[src/rtl/scpu_pkg.sv]
// Shared types and constants for the single-cycle CPU datapath.
package scpu_pkg;

  localparam int unsigned XLEN     = 32;
  localparam int unsigned NPC_OP_W = 2;
  localparam int unsigned J_TGT_W  = 26;

  localparam logic [XLEN-1:0] DEFAULT_RESET_PC = 32'h0000_3000;

  typedef enum logic [NPC_OP_W-1:0] {
    NPC_PC4 = 2'b00,
    NPC_BR  = 2'b01,
    NPC_J   = 2'b10,
    NPC_JR  = 2'b11
  } npc_op_t;

  typedef enum logic [1:0] {
    FETCH = 2'b00,
    HOLD  = 2'b01,
    ERR   = 2'b10
  } if_state_t;

endpackage

[src/rtl/if_stage_if.sv]
// Instruction-memory request/ready handshake between the fetch stage and memory.
interface if_stage_if;
  import scpu_pkg::*;

  logic            imem_req;
  logic [XLEN-1:0] imem_addr;
  logic            imem_ready;
  logic [XLEN-1:0] imem_rdata;

  modport master (output imem_req, imem_addr, input imem_ready, imem_rdata);
  modport slave  (input imem_req, imem_addr, output imem_ready, imem_rdata);

endinterface

[src/rtl/if_stage_npc.sv]
// Combinational next-PC selection: sequential, branch, jump, jump-register.
module npc
  import scpu_pkg::*;
(
  input  logic [XLEN-1:0]     pc_plus4,
  input  logic [J_TGT_W-1:0]  target,
  input  logic [XLEN-1:0]     ext_imm,
  input  logic [XLEN-1:0]     jr_target,
  input  logic [NPC_OP_W-1:0] npc_op,
  input  logic                branch_taken,
  output logic [XLEN-1:0]     npc
);

  always_comb begin
    npc = pc_plus4;
    case (npc_op_t'(npc_op))
      NPC_BR:  if (branch_taken) npc = pc_plus4 + (ext_imm << 2);
      NPC_J:   npc = {pc_plus4[XLEN-1:XLEN-4], target, 2'b00};
      NPC_JR:  npc = jr_target;
      default: npc = pc_plus4;
    endcase
  end

endmodule

[src/rtl/if_stage.sv]
// Instruction-fetch stage: PC, fetch handshake, instruction register and decode fields.
module if_stage
  import scpu_pkg::*;
#(
  parameter logic [XLEN-1:0] RESET_PC = DEFAULT_RESET_PC
) (
  input  logic                clk,
  input  logic                rst,
  if_stage_if.master          imem,
  output logic                instr_valid,
  input  logic                instr_ack,
  input  logic [NPC_OP_W-1:0] npc_op,
  input  logic                branch_taken,
  input  logic [XLEN-1:0]     ext_imm,
  input  logic [XLEN-1:0]     jr_target,
  output logic [XLEN-1:0]     instr,
  output logic [5:0]          opcode,
  output logic [4:0]          rs,
  output logic [4:0]          rt,
  output logic [4:0]          rd,
  output logic [4:0]          shamt,
  output logic [5:0]          funct,
  output logic [15:0]         imm16,
  output logic [XLEN-1:0]     pc_out,
  output logic [XLEN-1:0]     pc_plus4,
  output logic                pc_err,
  output logic [XLEN-1:0]     retired_cnt
);

  if_state_t       state_q, state_d;
  logic [XLEN-1:0] pc_q, instr_q, cnt_q;
  logic            err_q;
  logic [XLEN-1:0] next_pc;
  logic            misaligned;
  logic            fetch_done, retire;

  npc u_npc (
    .pc_plus4     (pc_plus4),
    .target       (instr_q[J_TGT_W-1:0]),
    .ext_imm      (ext_imm),
    .jr_target    (jr_target),
    .npc_op       (npc_op),
    .branch_taken (branch_taken),
    .npc          (next_pc)
  );

  assign misaligned = |next_pc[1:0];

  always_ff @(posedge clk or posedge rst) begin
    if (rst) state_q <= FETCH;
    else     state_q <= state_d;
  end

  // Request is gated by rst so an outstanding fetch is abandoned immediately.
  always_comb begin
    state_d       = state_q;
    imem.imem_req = 1'b0;
    instr_valid   = 1'b0;
    fetch_done    = 1'b0;
    retire        = 1'b0;
    case (state_q)
      FETCH: begin
        imem.imem_req = ~rst;
        if (imem.imem_ready) begin
          fetch_done = 1'b1;
          state_d    = HOLD;
        end
      end
      HOLD: begin
        instr_valid = 1'b1;
        if (instr_ack) begin
          retire  = 1'b1;
          state_d = misaligned ? ERR : FETCH;
        end
      end
      ERR:     state_d = ERR;
      default: state_d = ERR;
    endcase
  end

  always_ff @(posedge clk or posedge rst) begin
    if (rst) begin
      pc_q    <= RESET_PC;
      instr_q <= '0;
      cnt_q   <= '0;
      err_q   <= 1'b0;
    end else begin
      if (fetch_done) instr_q <= imem.imem_rdata;
      if (retire) begin
        cnt_q <= cnt_q + XLEN'(1);
        if (misaligned) err_q <= 1'b1;
        else            pc_q  <= next_pc;
      end
    end
  end

  assign imem.imem_addr = pc_q;
  assign instr          = instr_q;
  assign pc_out         = pc_q;
  assign pc_plus4       = pc_q + XLEN'(4);
  assign pc_err         = err_q;
  assign retired_cnt    = cnt_q;

  assign opcode = instr_q[31:26];
  assign rs     = instr_q[25:21];
  assign rt     = instr_q[20:16];
  assign rd     = instr_q[15:11];
  assign shamt  = instr_q[10:6];
  assign funct  = instr_q[5:0];
  assign imm16  = instr_q[15:0];

endmodule

[src/flat_wrapper.sv]
// flat-port wrapper written by rule: the top's interface ports become plain ports
module if_stage_flat import scpu_pkg::*;
#(
  parameter logic [XLEN-1:0] RESET_PC = DEFAULT_RESET_PC
)
  (clk, rst, instr_valid, instr_ack, npc_op, branch_taken, ext_imm, jr_target, instr, opcode, rs, rt, rd, shamt, funct, imm16, pc_out, pc_plus4, pc_err, retired_cnt, imem_imem_req, imem_imem_addr, imem_imem_ready, imem_imem_rdata);
  if_stage_if imem_i ();
  input  logic clk;
  input  logic rst;
  output logic instr_valid;
  input  logic instr_ack;
  input  logic [NPC_OP_W-1:0] npc_op;
  input  logic branch_taken;
  input  logic [XLEN-1:0] ext_imm;
  input  logic [XLEN-1:0] jr_target;
  output logic [XLEN-1:0] instr;
  output logic [5:0] opcode;
  output logic [4:0] rs;
  output logic [4:0] rt;
  output logic [4:0] rd;
  output logic [4:0] shamt;
  output logic [5:0] funct;
  output logic [15:0] imm16;
  output logic [XLEN-1:0] pc_out;
  output logic [XLEN-1:0] pc_plus4;
  output logic pc_err;
  output logic [XLEN-1:0] retired_cnt;
  output wire logic [$bits(imem_i.imem_req)-1:0] imem_imem_req;
  output wire logic [$bits(imem_i.imem_addr)-1:0] imem_imem_addr;
  input wire logic [$bits(imem_i.imem_ready)-1:0] imem_imem_ready;
  input wire logic [$bits(imem_i.imem_rdata)-1:0] imem_imem_rdata;
  assign imem_imem_req = imem_i.imem_req;
  assign imem_imem_addr = imem_i.imem_addr;
  assign imem_i.imem_ready = imem_imem_ready;
  assign imem_i.imem_rdata = imem_imem_rdata;
  if_stage #(.RESET_PC(RESET_PC)) u_core (.clk(clk), .rst(rst), .imem(imem_i), .instr_valid(instr_valid), .instr_ack(instr_ack), .npc_op(npc_op), .branch_taken(branch_taken), .ext_imm(ext_imm), .jr_target(jr_target), .instr(instr), .opcode(opcode), .rs(rs), .rt(rt), .rd(rd), .shamt(shamt), .funct(funct), .imm16(imm16), .pc_out(pc_out), .pc_plus4(pc_plus4), .pc_err(pc_err), .retired_cnt(retired_cnt));
endmodule
[config.mk]
export PLATFORM = ihp-sg13g2
export DESIGN_NAME = if_stage_flat
export DESIGN_NICKNAME = d
export VERILOG_FILES = /design/src/rtl/scpu_pkg.sv /design/src/rtl/if_stage_if.sv /design/src/rtl/if_stage_npc.sv /design/src/rtl/if_stage.sv /design/src/flat_wrapper.sv
export SDC_FILE = /design/constraint.sdc
export NUM_CORES = 1
export LEC_CHECK = 0
export BUFFER_PORTS_ARGS = -buffer_cell sg13g2_buf_2
export CAP_MARGIN = 20
export CELL_PAD_IN_SITES_DETAIL_PLACEMENT = 1
export CELL_PAD_IN_SITES_GLOBAL_PLACEMENT = 2
export CORE_UTILIZATION = 28
export DETAILED_ROUTE_END_ITERATION = 10
export PLACE_DENSITY_LB_ADDON = 0.2
export RECOVER_POWER = 25
export REMOVE_ABC_BUFFERS = 1
export SLEW_MARGIN = 40
export SYNTH_ARGS = -nofsm -noshare
export SYNTH_HDL_FRONTEND = slang
export SYNTH_HIERARCHICAL = 1
export SYNTH_SLANG_ARGS = --single-unit
export TNS_END_PERCENT = 10
[constraint.sdc]
create_clock -name clk -period 3.1 [get_ports clk]
set_input_delay 0.155 -clock clk [delete_from_list [all_inputs] [get_ports clk]]
set_output_delay 0.155 -clock clk [all_outputs]
set_load 0.005 [all_outputs]
[ihp-sg13g2_excerpts/config.mk]
# From ihp-sg13g2/config.mk (excerpt)
# The design's config.mk overrides what is set with ?=.
export DONT_USE_CELLS += \
sg13g2_lgcp_1 \
sg13g2_sighold \
sg13g2_slgcp_1 \
sg13g2_dfrbp_2
export CORE_MARGIN ?= 17.5
export PLACE_DENSITY ?= 0.65
export MIN_ROUTING_LAYER    ?= Metal2
export MAX_ROUTING_LAYER    ?= Metal5
[ihp-sg13g2_excerpts/tech.lef]
# From ihp-sg13g2/lef/sg13g2_tech.lef (excerpt)
LAYER Metal1
  TYPE ROUTING ;
  DIRECTION HORIZONTAL ;
  PITCH 0.42 ;
  WIDTH 0.16 ;
END Metal1
LAYER Metal2
  TYPE ROUTING ;
  DIRECTION VERTICAL ;
  PITCH 0.48 ;
  WIDTH 0.20 ;
END Metal2
LAYER Metal3
  TYPE ROUTING ;
  DIRECTION HORIZONTAL ;
  PITCH 0.42 ;
  WIDTH 0.20 ;
END Metal3
LAYER Metal4
  TYPE ROUTING ;
  DIRECTION VERTICAL ;
  PITCH 0.48 ;
  WIDTH 0.20 ;
END Metal4
LAYER Metal5
  TYPE ROUTING ;
  DIRECTION HORIZONTAL ;
  PITCH 0.42 ;
  WIDTH 0.20 ;
END Metal5
# From ihp-sg13g2/lef/sg13g2_stdcell.lef (excerpt)
SITE CoreSite
  CLASS CORE ;
  SIZE 0.48 BY 3.78 ;
END CoreSite
[ihp-sg13g2_excerpts/setRC.tcl]
# From ihp-sg13g2/setRC.tcl (excerpt)
# kohm/um and pF/um, for estimates until the routed wires are extracted.
set_layer_rc -layer Metal2 -resistance 2.53519E-03 -capacitance 1.69121E-04
set_layer_rc -layer Metal3 -resistance 1.54329E-03 -capacitance 1.82832E-04
set_layer_rc -layer Metal4 -resistance 6.31424E-04 -capacitance 1.66454E-04
set_layer_rc -layer Metal5 -resistance 6.84051E-04 -capacitance 8.57431E-05
set_wire_rc -signal -resistance 2.07259E-03 -capacitance 1.73072E-04
set_wire_rc -clock -resistance 2.48603E-03 -capacitance 1.44812E-04
[ihp-sg13g2_excerpts/cells.lib]
/* Parts of the Liberty data used for synthesis and timing (excerpt, values as in the source). It
   holds, for a selection of cell families, the type with the most total area after synthesis of the
   first run. It also covers part of the worst setup path after layout of the first run. Delay
   tables are given for some arcs of that path, cut to the rows and columns near its slews and
   loads. Of an arc's conditions, only those that set its delay on the path are kept. Other cells,
   attributes and tables are omitted. */
/* ihp-sg13g2/lib/sg13g2_stdcell_typ_1p20V_25C.lib */
library (sg13g2_stdcell_typ_1p20V_25C) {
  delay_model : table_lookup;
  capacitive_load_unit (1,pf);
  leakage_power_unit : "1pW";
  time_unit : "1ns";
  voltage_unit : "1V";
  nom_temperature : 25;
  nom_voltage : 1.2;
  operating_conditions (sg13g2_stdcell_typ_1p20V_25C) {
    process : 1;
    temperature : 25;
    voltage : 1.2;
  }
  lu_table_template (TIMING_DELAY_7x7ds1) {
    variable_1 : input_net_transition;
    variable_2 : total_output_net_capacitance;
  }
  cell (sg13g2_a221oi_1) {
    area : 14.5152;
    pin (Y) {
      direction : "output";
      function : "!((A1*A2)+(B1*B2)+C1)";
      max_capacitance : 0.3;
      timing () {
        related_pin : "C1";
        timing_sense : negative_unate;
        timing_type : combinational;
        when : "(!A1 * !A2 * B1 * !B2)";
        cell_rise (TIMING_DELAY_7x7ds1) {
          index_1 ("0.0186, 0.0966");
          index_2 ("0.001, 0.0234, 0.039");
          values ( \
            "0.0608354, 0.227885, 0.341697", \
            "0.0892334, 0.26018, 0.37449" \
          );
        }
      }
    }
    pin (A1) {
      direction : "input";
      capacitance : 0.00296655;
      rise_capacitance : 0.00294125;
      fall_capacitance : 0.00299185;
    }
    pin (A2) {
      direction : "input";
      capacitance : 0.00300247;
      rise_capacitance : 0.00305076;
      fall_capacitance : 0.00295419;
    }
    pin (B1) {
      direction : "input";
      capacitance : 0.00292453;
      rise_capacitance : 0.00291621;
      fall_capacitance : 0.00293285;
    }
    pin (B2) {
      direction : "input";
      capacitance : 0.00302059;
      rise_capacitance : 0.00308525;
      fall_capacitance : 0.00295594;
    }
    pin (C1) {
      direction : "input";
      capacitance : 0.0028559;
      rise_capacitance : 0.00293337;
      fall_capacitance : 0.00277843;
    }
  }
  cell (sg13g2_and4_2) {
    area : 16.3296;
    pin (X) {
      direction : "output";
      function : "(A*B*C*D)";
      max_capacitance : 0.6;
      timing () {
        related_pin : "A";
        timing_sense : positive_unate;
        timing_type : combinational;
        cell_rise (TIMING_DELAY_7x7ds1) {
          index_1 ("0.0186, 0.0966");
          index_2 ("0.001, 0.0468, 0.078");
          values ( \
            "0.14227, 0.241777, 0.28901", \
            "0.174226, 0.273951, 0.321487" \
          );
        }
      }
    }
    pin (A) {
      direction : "input";
      capacitance : 0.00237367;
      rise_capacitance : 0.00236495;
      fall_capacitance : 0.0023824;
    }
    pin (B) {
      direction : "input";
      capacitance : 0.00249258;
      rise_capacitance : 0.00253172;
      fall_capacitance : 0.00245345;
    }
    pin (C) {
      direction : "input";
      capacitance : 0.00249039;
      rise_capacitance : 0.00253879;
      fall_capacitance : 0.00244199;
    }
    pin (D) {
      direction : "input";
      capacitance : 0.0024971;
      rise_capacitance : 0.00255491;
      fall_capacitance : 0.00243929;
    }
  }
  cell (sg13g2_buf_1) {
    area : 7.2576;
    cell_leakage_power : 110.317;
    pin (X) {
      direction : "output";
      function : "A";
      max_capacitance : 0.3;
    }
    pin (A) {
      direction : "input";
      capacitance : 0.00226339;
      rise_capacitance : 0.00229273;
      fall_capacitance : 0.00223405;
    }
  }
  cell (sg13g2_buf_4) {
    area : 14.5152;
    pin (X) {
      direction : "output";
      function : "A";
      max_capacitance : 1.2;
      timing () {
        related_pin : "A";
        timing_sense : positive_unate;
        timing_type : combinational;
        cell_fall (TIMING_DELAY_7x7ds1) {
          index_1 ("0.0966, 0.174");
          index_2 ("0.001, 0.0936");
          values ( \
            "0.0998451, 0.165055", \
            "0.124525, 0.191821" \
          );
        }
      }
    }
    pin (A) {
      direction : "input";
      capacitance : 0.00370215;
      rise_capacitance : 0.0038592;
      fall_capacitance : 0.00354511;
    }
  }
  cell (sg13g2_dfrbpq_1) {
    area : 48.9888;
    cell_leakage_power : 510.516;
    pin (Q) {
      direction : "output";
      function : "IQ";
      max_capacitance : 0.3;
    }
    pin (CLK) {
      direction : "input";
      capacitance : 0.00276968;
      rise_capacitance : 0.00296935;
      fall_capacitance : 0.00253673;
    }
    pin (D) {
      direction : "input";
      capacitance : 0.00141962;
      rise_capacitance : 0.00140953;
      fall_capacitance : 0.00142972;
    }
    pin (RESET_B) {
      direction : "input";
      capacitance : 0.00508666;
      rise_capacitance : 0.00509659;
      fall_capacitance : 0.00507838;
    }
    ff (IQ,IQN) {
      clear : "RESET_B'";
      clocked_on : "CLK";
      next_state : "D";
    }
  }
  cell (sg13g2_mux2_1) {
    area : 18.144;
    cell_leakage_power : 246.339;
    pin (X) {
      direction : "output";
      function : "(!S*A0)+(S*A1)";
      max_capacitance : 0.3;
      timing () {
        related_pin : "A1";
        timing_sense : positive_unate;
        timing_type : combinational;
        cell_rise (TIMING_DELAY_7x7ds1) {
          index_1 ("0.0966, 0.174, 0.3294");
          index_2 ("0.001, 0.0234");
          values ( \
            "0.10688, 0.181721", \
            "0.128941, 0.206308", \
            "0.160148, 0.242939" \
          );
        }
      }
    }
    pin (A0) {
      direction : "input";
      capacitance : 0.00278055;
      rise_capacitance : 0.00282301;
      fall_capacitance : 0.00273808;
    }
    pin (A1) {
      direction : "input";
      capacitance : 0.00288461;
      rise_capacitance : 0.0029269;
      fall_capacitance : 0.00284232;
    }
    pin (S) {
      direction : "input";
      capacitance : 0.00505031;
      rise_capacitance : 0.00509659;
      fall_capacitance : 0.00500403;
    }
  }
  cell (sg13g2_nand2_1) {
    area : 7.2576;
    cell_leakage_power : 81.2456;
    pin (Y) {
      direction : "output";
      function : "!(A*B)";
      max_capacitance : 0.3;
    }
    pin (A) {
      direction : "input";
      capacitance : 0.00288593;
      rise_capacitance : 0.00292764;
      fall_capacitance : 0.00284422;
    }
    pin (B) {
      direction : "input";
      capacitance : 0.00297812;
      rise_capacitance : 0.00309603;
      fall_capacitance : 0.0028602;
    }
  }
  cell (sg13g2_nand4_1) {
    area : 10.8864;
    pin (Y) {
      direction : "output";
      function : "!(A*B*C*D)";
      max_capacitance : 0.3;
      timing () {
        related_pin : "B";
        timing_sense : negative_unate;
        timing_type : combinational;
        cell_rise (TIMING_DELAY_7x7ds1) {
          index_1 ("0.0186, 0.0966, 0.174");
          index_2 ("0.001, 0.0234, 0.039");
          values ( \
            "0.0312434, 0.0946567, 0.137975", \
            "0.059887, 0.138172, 0.182566", \
            "0.0758231, 0.173476, 0.222421" \
          );
        }
      }
    }
    pin (A) {
      direction : "input";
      capacitance : 0.00287103;
      rise_capacitance : 0.00290247;
      fall_capacitance : 0.00283958;
    }
    pin (B) {
      direction : "input";
      capacitance : 0.00301034;
      rise_capacitance : 0.00310698;
      fall_capacitance : 0.00291369;
    }
    pin (C) {
      direction : "input";
      capacitance : 0.00302907;
      rise_capacitance : 0.00313842;
      fall_capacitance : 0.00291972;
    }
    pin (D) {
      direction : "input";
      capacitance : 0.00299934;
      rise_capacitance : 0.00312127;
      fall_capacitance : 0.00287742;
    }
  }
  cell (sg13g2_nor3_2) {
    area : 16.3296;
    pin (Y) {
      direction : "output";
      function : "!(A+B+C)";
      max_capacitance : 0.6;
      timing () {
        related_pin : "B";
        timing_sense : negative_unate;
        timing_type : combinational;
        cell_rise (TIMING_DELAY_7x7ds1) {
          index_1 ("0.0186, 0.0966");
          index_2 ("0.001, 0.0468");
          values ( \
            "0.0646975, 0.269395", \
            "0.0892436, 0.298488" \
          );
        }
      }
    }
    pin (A) {
      direction : "input";
      capacitance : 0.00575969;
      rise_capacitance : 0.00569391;
      fall_capacitance : 0.00582547;
    }
    pin (B) {
      direction : "input";
      capacitance : 0.0057518;
      rise_capacitance : 0.00575015;
      fall_capacitance : 0.00575344;
    }
    pin (C) {
      direction : "input";
      capacitance : 0.00557185;
      rise_capacitance : 0.00574315;
      fall_capacitance : 0.00540054;
    }
  }
  cell (sg13g2_xnor2_1) {
    area : 14.5152;
    cell_leakage_power : 194.767;
    pin (Y) {
      direction : "output";
      function : "!(A^B)";
      max_capacitance : 0.3;
    }
    pin (A) {
      direction : "input";
      capacitance : 0.00562179;
      rise_capacitance : 0.00565498;
      fall_capacitance : 0.0055886;
    }
    pin (B) {
      direction : "input";
      capacitance : 0.00508831;
      rise_capacitance : 0.00510961;
      fall_capacitance : 0.00506701;
    }
  }
}
### After elaboration in Yosys (flattened, before gate mapping)

Index checks and enable logic that the tools add are counted.

| storage, ports and cells | value |
|---|---|
| register bits | 99 |
| bits of input ports | 103 |
| output and inout port bits | 211 |
| logic and storage cells | 33 |

| cells by class | value |
|---|---|
| add/subtract/negate cells | 3 |
| eq/ne operators | 6 |
| mux-type cells | 12 |
| bitwise operators | 2 |
| reductions and logical operators | 5 |

Operators with widths:

| kind | number |
|---|---|
| 32-bit one-hot mux with 3 select lines | 1 |
| 32-bit by 1-bit adder with 32-bit output (second input constant) | 1 |
| 32-bit by 3-bit adder with 32-bit output (second input constant) | 1 |
| 32-bit adder | 1 |
| 32-bit 2-to-1 mux | 1 |
| 1-bit 2-to-1 mux | 6 |
| 2-bit 2-to-1 mux | 3 |
| 2-bit AND reduction | 3 |
| 2-bit by 1-bit == test with 1-bit output (second input constant) | 2 |
| 2-bit == test (second input constant) | 2 |
| 2-bit != test (second input constant) | 2 |
| 2-bit one-hot mux with 2 select lines | 1 |
| 2-bit logical NOT | 1 |
| 1-bit inverter | 2 |
| 2-bit OR reduction | 1 |

### Logic depth before layout (Yosys ltp)

Gate-level depths: netlist of the first run.

| depth | value |
|---|---|
| depth after elaboration | 8 |
| depth in mapped cells | 23 |
| gate-level depth less buffers | 18 |

### Modules after synthesis

Netlist of the first run, hierarchy kept.

By module, submodules not included:

| module | times used | cells each | area an instance (sq um) | seq. area each (sq um) |
|---|---|---|---|---|
| if_stage | 1 | 447 | 8,756.3 | 4,849.9 |
| npc | 1 | 441 | 4,592.1 | 0.0 |

### Worst setup path after synthesis of the first run

OpenSTA, ideal clock, no wires.

| path | value |
|---|---|
| kind | reg-to-reg |
| from | register u_core.pc_q[3], in the netlist u_core/imem.imem_addr[3] |
| to | register u_core.pc_q[31], in the netlist u_core/imem.imem_addr[31] |
| library setup time | 119 ps |
| arrival time | 2,957 ps |
| data required time | 2,981 ps |
| setup slack | 25 ps |
| cell stages (with the launch flop) | 22 |
| buffers on the path | 4 |
| clock period less this slack | 3,075 ps |
| cells stage by stage | dfrbpq_1 > and4_1 > buf_2 > and4_1 > buf_1 > buf_2 > nand2_1 > xnor2_1 > xnor2_1 > or4_1 > nand3b_1 > or4_1 > nand4_1 > buf_4 > nand4_1 > nand4_1 > a21oi_2 > nor4_1 > or2_1 > mux4_1 > nor4_2 > mux2_1 |

| between the ends | value |
|---|---|
| cells in the longest elaborated chain, start to end | 4 |

RTL lines:

| element | line | text |
|---|---|---|
| start, declared | if_stage.sv:31 | `logic [XLEN-1:0] pc_q, instr_q, cnt_q;` |
| start signal, assigned | if_stage.sv:92 | `else pc_q <= next_pc;` |
| 32-bit by 3-bit adder with 32-bit output | if_stage.sv:100 | `assign pc_plus4 = pc_q + XLEN'(4);` |
| net pc_plus4[12] | flat_wrapper.sv:25 | `output logic [XLEN-1:0] pc_plus4;` |
| 32-bit adder | if_stage_npc.sv:17 | `NPC_BR: if (branch_taken) npc = pc_plus4 + (ext_imm << 2);` |
| 32-bit 2-to-1 mux | if_stage_npc.sv:17 |  |
| 32-bit one-hot mux with 3 select lines | if_stage_npc.sv:16 | `case (npc_op_t'(npc_op))` |
| net u_core.next_pc[31] | if_stage.sv:33 | `logic [XLEN-1:0] next_pc;` |

The timed path passes the listed nets, and every way through them passes these cells.
A chain may end at the register's enable or synchronous reset.

### Final worst setup path of the first run

| path | value |
|---|---|
| from | register u_core.pc_q[2], in the netlist u_core/imem.imem_addr[2] |
| to | register u_core.pc_q[30], in the netlist u_core/imem.imem_addr[30] |

| between the ends | value |
|---|---|
| cells in the longest elaborated chain, start to end | 4 |

RTL lines:

| element | line |
|---|---|
| 32-bit by 3-bit adder with 32-bit output (*) | if_stage.sv:100 |
| 32-bit adder | if_stage_npc.sv:17 |
| 32-bit 2-to-1 mux | if_stage_npc.sv:17 |
| 32-bit one-hot mux with 3 select lines (*) | if_stage_npc.sv:16 |
| net u_core.next_pc[30] | if_stage.sv:33 |

The timed path passes the listed nets; every way through them passes the cells marked *.

### Use of the excerpt's cells after synthesis of the first run

Cells by type:

| library cell | number | total area (sq um) |
|---|---|---|
| dfrbpq_1 | 99 | 4,849.9 |
| mux2_1 | 75 | 1,360.8 |
| xnor2_1 | 88 | 1,277.3 |
| buf_1 | 104 | 754.8 |
| nand2_1 | 66 | 479.0 |
| nand4_1 | 33 | 359.3 |
| a221oi_1 | 7 | 101.6 |
| buf_4 | 3 | 43.5 |
| types not in the excerpt (30) | 413 | 4,122.1 |
| total | 888 | 13,348.4 |

### Cell delays on the worst setup path of the routed design of the first run

Loads are pin plus wire capacitance. Wire resistance can move a delay away from a plain table lookup.

| launch | value |
|---|---|
| kind | reg-to-reg |
| launch clock arrival | 0.3022 ns |

Arcs:

| library cell | arc | edge in and out | input wire delay (ns) | slew at the input (ns) | load (pF) | cell delay (ns) | output arrival (ns) |
|---|---|---|---|---|---|---|---|
| dfrbpq_1 | CLK -> Q | rise -> rise | 0.0000 | 0.0316 | 0.0068 | 0.1795 | 0.4817 |
| and4_1 | D -> X | rise -> rise | 0.0000 | 0.0380 | 0.0136 | 0.1932 | 0.6750 |
| and4_2 | A -> X | rise -> rise | 0.0002 | 0.0779 | 0.0208 | 0.2093 | 0.8845 |
| buf_8 | A -> X | rise -> rise | 0.0004 | 0.0748 | 0.0304 | 0.0945 | 0.9795 |
| nand4_1 | D -> Y | rise -> fall | 0.0008 | 0.0302 | 0.0100 | 0.1586 | 1.1388 |
| xnor2_1 | A -> Y | fall -> fall | 0.0001 | 0.1528 | 0.0096 | 0.1610 | 1.3000 |
| or2_1 | A -> X | fall -> fall | 0.0001 | 0.0840 | 0.0128 | 0.1516 | 1.4517 |
| nand3_1 | A -> Y | fall -> rise | 0.0001 | 0.0558 | 0.0047 | 0.0490 | 1.5008 |
| o21ai_1 | A1 -> Y | rise -> fall | 0.0000 | 0.0435 | 0.0179 | 0.1285 | 1.6294 |
| buf_1 | A -> X | fall -> fall | 0.0002 | 0.1202 | 0.0097 | 0.1136 | 1.7432 |
| nor3_2 | B -> Y | fall -> rise | 0.0002 | 0.0412 | 0.0062 | 0.0950 | 1.8384 |
| nand4_1 | D -> Y | rise -> fall | 0.0001 | 0.0766 | 0.0050 | 0.1345 | 1.9730 |
| buf_4 | A -> X | fall -> fall | 0.0001 | 0.0985 | 0.0213 | 0.1145 | 2.0876 |
| nand4_1 | B -> Y | fall -> rise | 0.0007 | 0.0326 | 0.0050 | 0.0481 | 2.1364 |
| nand4_1 | D -> Y | rise -> fall | 0.0000 | 0.0473 | 0.0154 | 0.2078 | 2.3442 |
| buf_1 | A -> X | fall -> fall | 0.0002 | 0.2167 | 0.0044 | 0.1218 | 2.4663 |
| o21ai_1 | B1 -> Y | fall -> rise | 0.0000 | 0.0305 | 0.0071 | 0.0517 | 2.5180 |
| a22oi_1 | A2 -> Y | rise -> fall | 0.0001 | 0.1026 | 0.0103 | 0.1230 | 2.6410 |
| or4_1 | A -> X | fall -> fall | 0.0002 | 0.0880 | 0.0084 | 0.2381 | 2.8793 |
| and4_1 | C -> X | fall -> fall | 0.0001 | 0.0583 | 0.0041 | 0.1009 | 2.9802 |
| a221oi_1 | C1 -> Y | fall -> rise | 0.0000 | 0.0285 | 0.0039 | 0.0863 | 3.0665 |
| mux2_1 | A1 -> X | rise -> rise | 0.0000 | 0.1181 | 0.0027 | 0.1186 | 3.1852 |

| end of the path | value |
|---|---|
| arrival time | 3.1852 ns |
| data required time | 3.2878 ns |
| setup slack | 0.1026 ns |

==> results of run 1 <==
metal layers:
metal / wire length, um / GRT usage / up-vias / part of all wire
Metal1: - / - / 3673 / -
Metal2: 21100 / 0.193 / 3273 / 0.53
Metal3: 18600 / 0.137 / 48 / 0.46
Metal4: 323 / 0 / 2 / 0.0081
Metal5: 12 / 0 / - / 0.00030
cell type report:
type	instances	area [um2]
Clock buffer	17	749
Sequential cell	99	4850
Clock inverter	13	70.8
Inverter	30	167
Multi-Input combinational cell	637	7290
Fill cell	3440	30300
Timing Repair Buffer	414	3550
layout by cell type, fill, tap and decap left out, types with 2 or more instances in the layout:
| cell type | synthesis | routed |
|---|---|---|
| and4_1 | 6 | 5 |
| nor3_1 | 12 | 11 |
| nor4_2 | 3 | 5 |
| dfrbpq_1 | 99 | 99 |
| nand3_1 | 37 | 37 |
| inv_1 | 28 | 41 |
| or3_1 | 4 | 4 |
| and3_1 | 5 | 4 |
| or4_1 | 3 | 3 |
| buf_4 | 3 | 2 |
| xor2_1 | 26 | 26 |
| mux2_1 | 75 | 75 |
| buf_2 | 5 | 285 |
| o21ai_1 | 48 | 48 |
| nor4_1 | 15 | 13 |
| buf_8 | 10 | 2 |
| a21oi_1 | 44 | 43 |
| mux4_1 | 2 | 2 |
| nor2b_1 | 9 | 9 |
| a21oi_2 | 1 | 2 |
| buf_16 | 0 | 16 |
| or2_2 | 3 | 3 |
| a22oi_1 | 5 | 5 |
| a21o_1 | 13 | 13 |
| buf_1 | 104 | 126 |
| and2_1 | 27 | 27 |
| nand2_1 | 66 | 66 |
| a221oi_1 | 7 | 7 |
| inv_2 | 2 | 2 |
| or2_1 | 11 | 11 |
| nand4_1 | 33 | 33 |
| nand2b_1 | 25 | 25 |
| nor2_1 | 60 | 60 |
| xnor2_1 | 88 | 88 |
| nand3b_1 | 5 | 5 |
path summary, 6_finish.rpt:
| kind | startpoint | slack (ns) | depth (start not counted) | endpoint |
|---|---|---|---|---|
| max reg2reg | u_core/imem.imem_addr[2] | 0.10 | 21 | u_core/imem.imem_addr[30] |
| max | u_core/imem.imem_addr[2] | 0.10 | 21 | u_core/imem.imem_addr[30] |
| min | imem_imem_rdata[28] | 0.04 | 2 | u_core/instr[28] |
| min in group asynchronous | rst | 0.15 | 2 | u_core/state_q[0] |
| max in group asynchronous | rst | 2.12 | 5 | u_core/instr[19] |
| min reg2reg | u_core/retired_cnt[31] | 0.28 | 1 | u_core/retired_cnt[31] |
kinds of logic after synthesis:
| kind of cell | count (synthesis) |
|---|---|
| compound gates | 119 |
| xor+xnor | 114 |
| buf+inv | 152 |
| flops | 99 |
| mux | 77 |
| simple gates | 327 |
sequential cells by signal, indices dropped and copies added (netlist names):
| register | flops |
|---|---|
| u_core/imem.imem_addr | 32 |
| u_core/instr | 32 |
| u_core/retired_cnt | 32 |
| u_core/state_q | 2 |
| u_core/pc_err | 1 |
metrics by stage:
step	power [uW]	TNS (ns)	setup slack, ns	std cells	hold slack, ns
6_report	6810	0	0.103	1210	0.0428
5_1_grt	7280	-0.554	-0.105	1210	0.00210
4_1_cts	6880	0	0.00912	1194	0.00645
3_5_place_dp	5610	-0.0377	-0.0377	1163	0.274
3_3_place_gp	5580	0	0.00318	1163	0.272
2_1_floorplan	4090	-0.0736	-0.0736	766	0.266
what timing repair did:
action	CTS	global route
resized for setup	1	9
setup buffers	1	16
pin swaps	1	27
endpoints found under the setup margin	1	11
critical path, stage by stage, from the launching register on:
cell      delay [ns]
dfrbpq_1        0.18
and4_1          0.19
and4_2          0.21
buf_8           0.09
nand4_1         0.16
xnor2_1         0.16
or2_1           0.15
nand3_1         0.05
o21ai_1         0.13
buf_1           0.11
nor3_2          0.10
nand4_1         0.13
buf_4           0.11
nand4_1         0.05
nand4_1         0.21
buf_1           0.12
o21ai_1         0.05
a22oi_1         0.12
or4_1           0.24
and4_1          0.10
a221oi_1        0.09
mux2_1          0.12
power by group through the flow:
stage                     Combinational (uW)  Sequential (uW)  Clock [uW]
final                                   2930             2650        1230
after floorplan                         1430             2670           0
after global placement                  2910             2670           0
after CTS                               2940             2660        1270
after global routing                    3240             2720        1320
after detailed placement                2930             2680           0
==> results.sh, run 1 <==
export IMPL_outcome="finished, violations left"
export IMPL_violations="fanout limit"
export IMPL_synth_comb_area_leader="simple AND/OR/NAND/NOR gates"
export IMPL_synth_area_per_cell_um2=15.0
export IMPL_antenna_cells=0
export IMPL_p_leak_uw=1.88
export IMPL_syn_inst=888
export IMPL_utilization=0.355
export IMPL_grt_use_total=0.0811
export IMPL_hold_buffers=0
export IMPL_yosys_area_top_type="dfrbpq_1"
export IMPL_max_slew_margin_rel=0.797
export IMPL_seq_power_share=0.389
export IMPL_cp_end_kind="register"
export IMPL_cts_buffer_depth=2
export IMPL_first_global_vias=7582
export IMPL_skew_ns=0.00542
export IMPL_pin_count=314
export IMPL_rsz0062_at_grt="true"
export IMPL_yosys_area_share_simple=0.223
export IMPL_synth_seq_cells=99
export IMPL_internal_power_uw=4590
export IMPL_cts_tree="built"
export IMPL_critical_path_class="register to register"
export IMPL_period_minus_slack_ns=3.00
export IMPL_synthFlopType="dfrbpq_1"
export IMPL_syn_area_um2=13300
export IMPL_drc=0
export IMPL_power_density_nw_per_um2=408
export IMPL_cts_buffers=17
export IMPL_cts_max_level=4
export IMPL_grt_max_degree=17
export IMPL_core_um2=47000
export IMPL_yosys_warnings=5
export IMPL_dpl_hpwl_mm=33.3
export IMPL_area_delta_synth_final_pct=24.9
export IMPL_drive_gt1_frac=0.268
export IMPL_vias=6996
export IMPL_setup_viol=0
export IMPL_finalNetCount=1302
export IMPL_combPwrFrac=0.430
export IMPL_die_w_um=253
export IMPL_tightest_slew_ns=0.508
export IMPL_synth_most_common_cell="buf_1"
export IMPL_rows=57
export IMPL_ir_drop_mv=6.00
export IMPL_crit_fanout=6
export IMPL_grt_overflow=0
export IMPL_routed_wl_mm=40.1
export IMPL_viasPerCell=5.78
export IMPL_synth_common_cells="buf_1 (104), dfrbpq_1 (99), xnor2_1 (88)"
export IMPL_drv_slew=0
export IMPL_die_area_um2=64200
export IMPL_antenna_found_initial=0
export IMPL_worst_hold_path_type="primary input to register"
export IMPL_placed_area_um2=15700
export IMPL_drv_fanout=1
export IMPL_wl_per_cell_um=33.1
export IMPL_grt_pass1_wl_mm=58.9
export IMPL_ys_seq_area_frac=0.363
export IMPL_drtIter0Drc=251
export IMPL_fin_area_um2=16700
export IMPL_cts_sinks=99
export IMPL_max_freq_mhz=334
export IMPL_synthXorXnorAreaFrac=0.124
export IMPL_timing_final_hold_violations=0
export IMPL_power_frac_clock=0.180
export IMPL_place_gp_congestion=0.587
export IMPL_start_util=0.284
export IMPL_place_port_buffers=311
export IMPL_max_cap_violations=0
export IMPL_yosys_top_cells_area="dfrbpq_1 (36%), mux2_1 (10%), xnor2_1 (9.6%)"
export IMPL_period_share=0.967
export IMPL_cts_root_buffer="buf_8"
export IMPL_synth_distinct_cells=38
export IMPL_synth_mux_area_frac=0.108
export IMPL_synth_top_area_frac=0.363
export IMPL_insertion_delay_ns=0.30
export IMPL_path_clk_slew_ns=0.03
export IMPL_die_h_um=253
export IMPL_p_sw_frac=0.326
export IMPL_worstPathRequired_ns=3.29
export IMPL_power_net_switching_uw=2220
export IMPL_drtAntennaViolNets=0
export IMPL_synth_compound_area_share=0.0887
export IMPL_start_kind="register"
export IMPL_arrival_ns=3.19
export IMPL_firstDrtPassIters=6
export IMPL_tap_cells=0
No activity file was read; power rests on OpenSTA's default activity.
==> inputs of run 2 (changes only) <==
Settings changed: ABC_AREA from default to 1, CORE_UTILIZATION 28 to 26.
==> results.sh, run 2 <==
export IMPL_outcome="finished, violations left"
export IMPL_violations="fanout limit, setup timing"
export IMPL_period_share=1.03
export IMPL_synth_top_area_frac=0.381
export IMPL_insertion_delay_ns=0.30
export IMPL_max_slew_margin_rel=0.778
export IMPL_start_kind="register"
export IMPL_rsz0062_at_grt="true"
export IMPL_cp_end_kind="register"
export IMPL_worst_hold_path_type="primary input to register"
export IMPL_arrival_ns=3.37
export IMPL_dpl_hpwl_mm=34.9
export IMPL_finalNetCount=1472
export IMPL_cts_buffer_depth=2
export IMPL_setup_viol=4
export IMPL_power_frac_clock=0.391
export IMPL_die_area_um2=65700
export IMPL_drc=0
export IMPL_max_freq_mhz=313
export IMPL_ir_drop_mv=31.1
export IMPL_yosys_area_top_type="dfrbpq_1"
export IMPL_combPwrFrac=0.074
export IMPL_metal3WireLength_mm=19.4
export IMPL_power_net_switching_uw=575
export IMPL_utilization=0.345
export IMPL_drt_metal2_wl_mm=21.2
export IMPL_fin_ws_ns=-0.0962
export IMPL_cts_max_level=4
export IMPL_synth_common_cells="nand2_1 (167), inv_1 (123), buf_1 (104)"
export IMPL_antenna_cells=0
export IMPL_critical_path_class="register to register"
export IMPL_period_minus_slack_ns=3.20
export IMPL_synth_area_per_cell_um2=12.8
export IMPL_grt_max_degree=17
export IMPL_die_w_um=256
export IMPL_path_clk_slew_ns=0.03
export IMPL_drtIter0Drc=254
export IMPL_cts_buffers=17
export IMPL_seq_power_share=0.535
export IMPL_power_density_nw_per_um2=188
export IMPL_viasPerCell=5.28
export IMPL_synth_seq_cells=99
export IMPL_yosys_top_cells_area="dfrbpq_1 (38%), nand2_1 (9.5%), buf_1 (5.9%)"
export IMPL_grt_pass1_wl_mm=60.1
export IMPL_yosys_warnings=5
export IMPL_cts_sinks=99
export IMPL_antenna_found_initial=0
export IMPL_place_gp_congestion=0.585
export IMPL_core_um2=48400
export IMPL_worstPathRequired_ns=3.28
export IMPL_critPathTopFamily="simple AND/OR/NAND/NOR gates"
export IMPL_rows=58
export IMPL_wl_per_cell_um=29.6
export IMPL_first_global_vias=8085
export IMPL_timing_final_hold_violations=0
export IMPL_p_sw_frac=0.183
export IMPL_tightest_slew_ns=0.556
export IMPL_drtAntennaViolNets=0
export IMPL_multi_input_area_um2=6430
export IMPL_syn_inst=993
export IMPL_place_port_buffers=311
export IMPL_p_leak_uw=1.94
export IMPL_syn_area_um2=12700
export IMPL_fill_cells=3709
export IMPL_pin_count=314
export IMPL_internal_power_uw=2560
export IMPL_layout_commonest_cell="buf_2"
export IMPL_grt_overflow=0
export IMPL_crit_fanout=4
export IMPL_grt_use_total=0.0814
export IMPL_ys_seq_area_frac=0.381
export IMPL_seqCellArea_um2=4850
export IMPL_area_delta_synth_final_pct=31.0
export IMPL_vias=7285
export IMPL_dp_slack_ns=-0.131
export IMPL_drv_slew=0
export IMPL_firstDrtPassIters=4
export IMPL_cp_num_buf_inv=6
export IMPL_tap_cells=0
export IMPL_critPathMaxStageDelay_ns=0.19
export IMPL_cpMaxStageDelayCell="dfrbpq_2"
export IMPL_skew_ns=0.00542
export IMPL_synth_distinct_cells=30
export IMPL_drive_gt1_frac=0.249
export IMPL_synthFlopType="dfrbpq_1"
export IMPL_max_cap_violations=0
export IMPL_die_h_um=256
export IMPL_drv_fanout=1
export IMPL_cts_tree="built"
export IMPL_cts_root_buffer="buf_8"
export IMPL_metal4RoutedLength_um=372
export IMPL_synth_most_common_cell="nand2_1"
export IMPL_final_cell_mix="buf_2 (277), buf_1 (184), nand2_1 (165)"
export IMPL_start_util=0.263
export IMPL_routed_wl_mm=40.9
==> run 2: changes by cell type in the layout (fill, tap and decap cells not counted), sizes merged, moves of 8 or more <==
cell and delta:
a21o -12, inv +94, nand2 +131, nor2 +28
mux2 -34, or2 -14, nor4 -16, xnor2 -53
and2 -23, a21oi +26, nand3 +11, nor2b +8
buf +49, xor2 -8
==> run 2: cells by family (layout without fill, tap and decap cells) <==
family                 count (synthesis)  in the layout  share of synthesized area
AO/OA/AOI/OAI                        129            129                     0.0940
XOR/XNOR                              53             53                     0.0604
buffers and inverters                232            619                      0.116
flip-flops                            99             99                      0.381
multiplexers                          41             41                     0.0585
AND/OR/NAND/NOR                      439            439                      0.291
==> run 2: power groups by stage <==
stage	logic, uW	registers (uW)	clock network, uW
after floorplan	120	1700	0
after global placement	230	1700	0
after detailed placement	233	1700	0
after CTS	236	1680	1270
after global routing	263	1680	1320
final	232	1680	1230
==> run 2: timing repair <==
item | in CTS | in global routing
setup buffers | 1 | 1
setup endpoints to repair | 5 | 14
hold buffers | 2 | 0
resized for setup | 1 | 6
pin swaps | 1 | 3
cloned | 0 | 0
hold endpoints to repair | 2 | 0
==> run 2: layout make-up <==
class / count / area share
sequential: 99 / 0.291
clock buffer: 17 / 0.0449
inverter: 124 / 0.0407
clock inverter: 13 / 0.00424
multi-input combinational: 662 / 0.385
timing repair buffer: 465 / 0.234
==> run 2: per-stage QoR <==
| step | std cells | area [um2] | hold WS (ns) | power [uW] | setup TNS, ns |
|---|---|---|---|---|---|
| floorplan | 885 | 11900 | 0.264 | 1820 | 0 |
| global placement | 1346 | 15900 | 0.270 | 1930 | -0.121 |
| detailed placement | 1346 | 15900 | 0.272 | 1930 | -0.376 |
| CTS | 1379 | 16700 | 0.00216 | 3180 | -0.337 |
| global route | 1380 | 16700 | 0.00998 | 3260 | -3.48 |
| finish | 1380 | 16700 | 0.0448 | 3140 | -0.271 |
==> run 2: per-layer routing <==
metal   track usage  vias up  share of wire
Metal5            0        -              0
Metal4            0        0         0.0091
Metal3        0.139       33           0.47
Metal2        0.191     3302           0.52
Metal1            -     3950              -
==> run 2: worst paths after layout <==
check                                          from                   endpoint  slack (ns)  cells past startpoint
max                        u_core/imem.imem_addr[3]  u_core/imem.imem_addr[31]        -0.1                     31
min                              imem_imem_rdata[5]            u_core/instr[5]        0.04                      2
max reg2reg                u_core/imem.imem_addr[3]  u_core/imem.imem_addr[31]        -0.1                     31
min reg2reg                  u_core/retired_cnt[31]     u_core/retired_cnt[31]        0.27                      1
max in group asynchronous                       rst   u_core/imem.imem_addr[5]        1.86                      6
min in group asynchronous                       rst     u_core/retired_cnt[29]        0.20                      2
==> inputs of run 3 (changes only) <==
Settings changed: TNS_END_PERCENT 10 to 30.
==> results.sh, run 3 (synthesis results as in run 2) <==
export IMPL_outcome="finished, violations left"
export IMPL_violations="fanout limit, setup timing"
export IMPL_wl_per_cell_um=29.4
export IMPL_period_share=1.09
export IMPL_cts_buffer_depth=2
export IMPL_utilization=0.359
export IMPL_rsz0062_at_grt="true"
export IMPL_rows=58
export IMPL_start_util=0.263
export IMPL_die_w_um=256
export IMPL_internal_power_uw=2560
export IMPL_pin_count=314
export IMPL_drv_fanout=1
export IMPL_start_kind="register"
export IMPL_antenna_found_initial=0
export IMPL_cp_end_kind="register"
export IMPL_critical_path_class="register to register"
export IMPL_max_cap_violations=0
export IMPL_period_minus_slack_ns=3.39
export IMPL_antenna_cells=0
export IMPL_use_metal3=0.139
export IMPL_insertion_delay_ns=0.30
export IMPL_dpl_hpwl_mm=34.9
export IMPL_grt_use_total=0.0814
export IMPL_power_frac_clock=0.390
export IMPL_area_delta_synth_final_pct=36.5
export IMPL_power_net_switching_uw=578
export IMPL_critPathMaxStageDelay_ns=0.19
export IMPL_viasPerCell=5.27
export IMPL_skew_ns=0.00471
export IMPL_cts_root_buffer="buf_8"
export IMPL_cts_sinks=99
export IMPL_firstDrtPassIters=4
export IMPL_grt_pass1_wl_mm=60.1
export IMPL_routed_wl_mm=42.8
export IMPL_path_clk_slew_ns=0.03
export IMPL_critPathMostFrequentCell="buf_1"
export IMPL_globalRoutemetal4Util=0
export IMPL_final_cell_mix="buf_2 (282), buf_1 (253), nand2_1 (157)"
export IMPL_seq_power_share=0.534
export IMPL_drive_gt1_frac=0.258
export IMPL_die_h_um=256
export IMPL_drtIter0Drc=274
export IMPL_finalNetCount=1549
export IMPL_power_uw=3140
export IMPL_grt_max_degree=17
export IMPL_arrival_ns=3.57
export IMPL_timing_final_hold_violations=0
export IMPL_cts_buffers=17
export IMPL_cts_tree="built"
export IMPL_setup_viol=6
export IMPL_p_sw_frac=0.184
export IMPL_place_port_buffers=311
export IMPL_layout_commonest_cell="buf_2"
export IMPL_tap_cells=0
export IMPL_max_slew_margin_rel=0.781
export IMPL_drtAntennaViolNets=0
export IMPL_core_um2=48400
export IMPL_crit_fanout=4
export IMPL_cts_max_level=4
export IMPL_power_density_nw_per_um2=181
export IMPL_vias=7674
export IMPL_worstPathRequired_ns=3.28
export IMPL_first_global_vias=8085
export IMPL_place_gp_congestion=0.585
export IMPL_die_area_um2=65700
export IMPL_drc=0
export IMPL_ir_drop_mv=31.1
export IMPL_combPwrFrac=0.076
export IMPL_max_freq_mhz=295
export IMPL_p_leak_uw=1.89
export IMPL_busiest_layer="Metal2"
export IMPL_worst_hold_path_type="primary input to register"
export IMPL_tightest_slew_ns=0.548
export IMPL_drv_slew=0
export IMPL_fin_ws_ns=-0.294
export IMPL_cpMaxStageDelayCell="dfrbpq_2"
export IMPL_grt_overflow=0
export IMPL_grt_util_metal2=0.191
run 3: timing repair:
action,CTS,global route
endpoints found under the hold margin,2,0
hold buffers,2,0
endpoints found under the setup margin,5,14
setup buffers,1,78
resized for setup,1,41
pin swaps,1,19
run 3: path summary, 6_finish.rpt:
check	cells past startpoint	from	slack, ns	endpoint
hold / removal	2	imem_imem_rdata[31]	0.05	u_core/instr[31]
hold reg to reg	1	u_core/retired_cnt[31]	0.27	u_core/retired_cnt[31]
setup reg to reg	40	u_core/imem.imem_addr[3]	-0.29	u_core/imem.imem_addr[10]
max in group asynchronous	6	rst	1.86	u_core/imem.imem_addr[5]
min in group asynchronous	2	rst	0.20	u_core/retired_cnt[29]
setup / recovery	40	u_core/imem.imem_addr[3]	-0.29	u_core/imem.imem_addr[10]
run 3: critical path, delay by kind of cell (launching register included):
kind / cells / cell delay [ns]
AO/OA/AOI/OAI: 1 / 0.06
flip-flops: 1 / 0.19
XOR/XNOR: 1 / 0.18
buffers and inverters: 31 / 2.32
AND/OR/NAND/NOR: 7 / 0.52
run 3: per-stage QoR:
step / hold slack (ns) / setup slack, ns / instances / setup TNS, ns / instance area [um2]
after detailed placement: 0.272 / -0.131 / 1346 / -0.376 / 15900
after floorplan: 0.264 / 0.0382 / 885 / 0 / 11900
final: 0.0451 / -0.294 / 1457 / -0.773 / 17400
after CTS: 0.00216 / -0.108 / 1379 / -0.337 / 16700
after global routing: 0.00998 / -0.554 / 1457 / -3.74 / 17400
after global placement: 0.270 / -0.0458 / 1346 / -0.121 / 15900
run 3: final cells by class:
cell class	count	area (um2)
clock buffers	17	749
fillers	3718	31000
clock inverters	13	70.8
flip-flops and latches	99	4860
inverters	124	686
multi-input cells	662	6510
repair buffers	542	4510
run 3: routing by layer:
layer | vias up | wire length (um)
Metal4 | 3 | 464
Metal2 | 3510 | 22500
Metal5 | - | 5
Metal3 | 57 | 19800
Metal1 | 4104 | -
run 3: power by group through the flow:
stage	logic [uW]	registers, uW	clock network [uW]
6_report	238	1680	1230
3_3_place_gp	230	1700	0
5_1_grt	269	1680	1320
4_1_cts	236	1680	1270
3_5_place_dp	233	1700	0
2_1_floorplan	120	1700	0
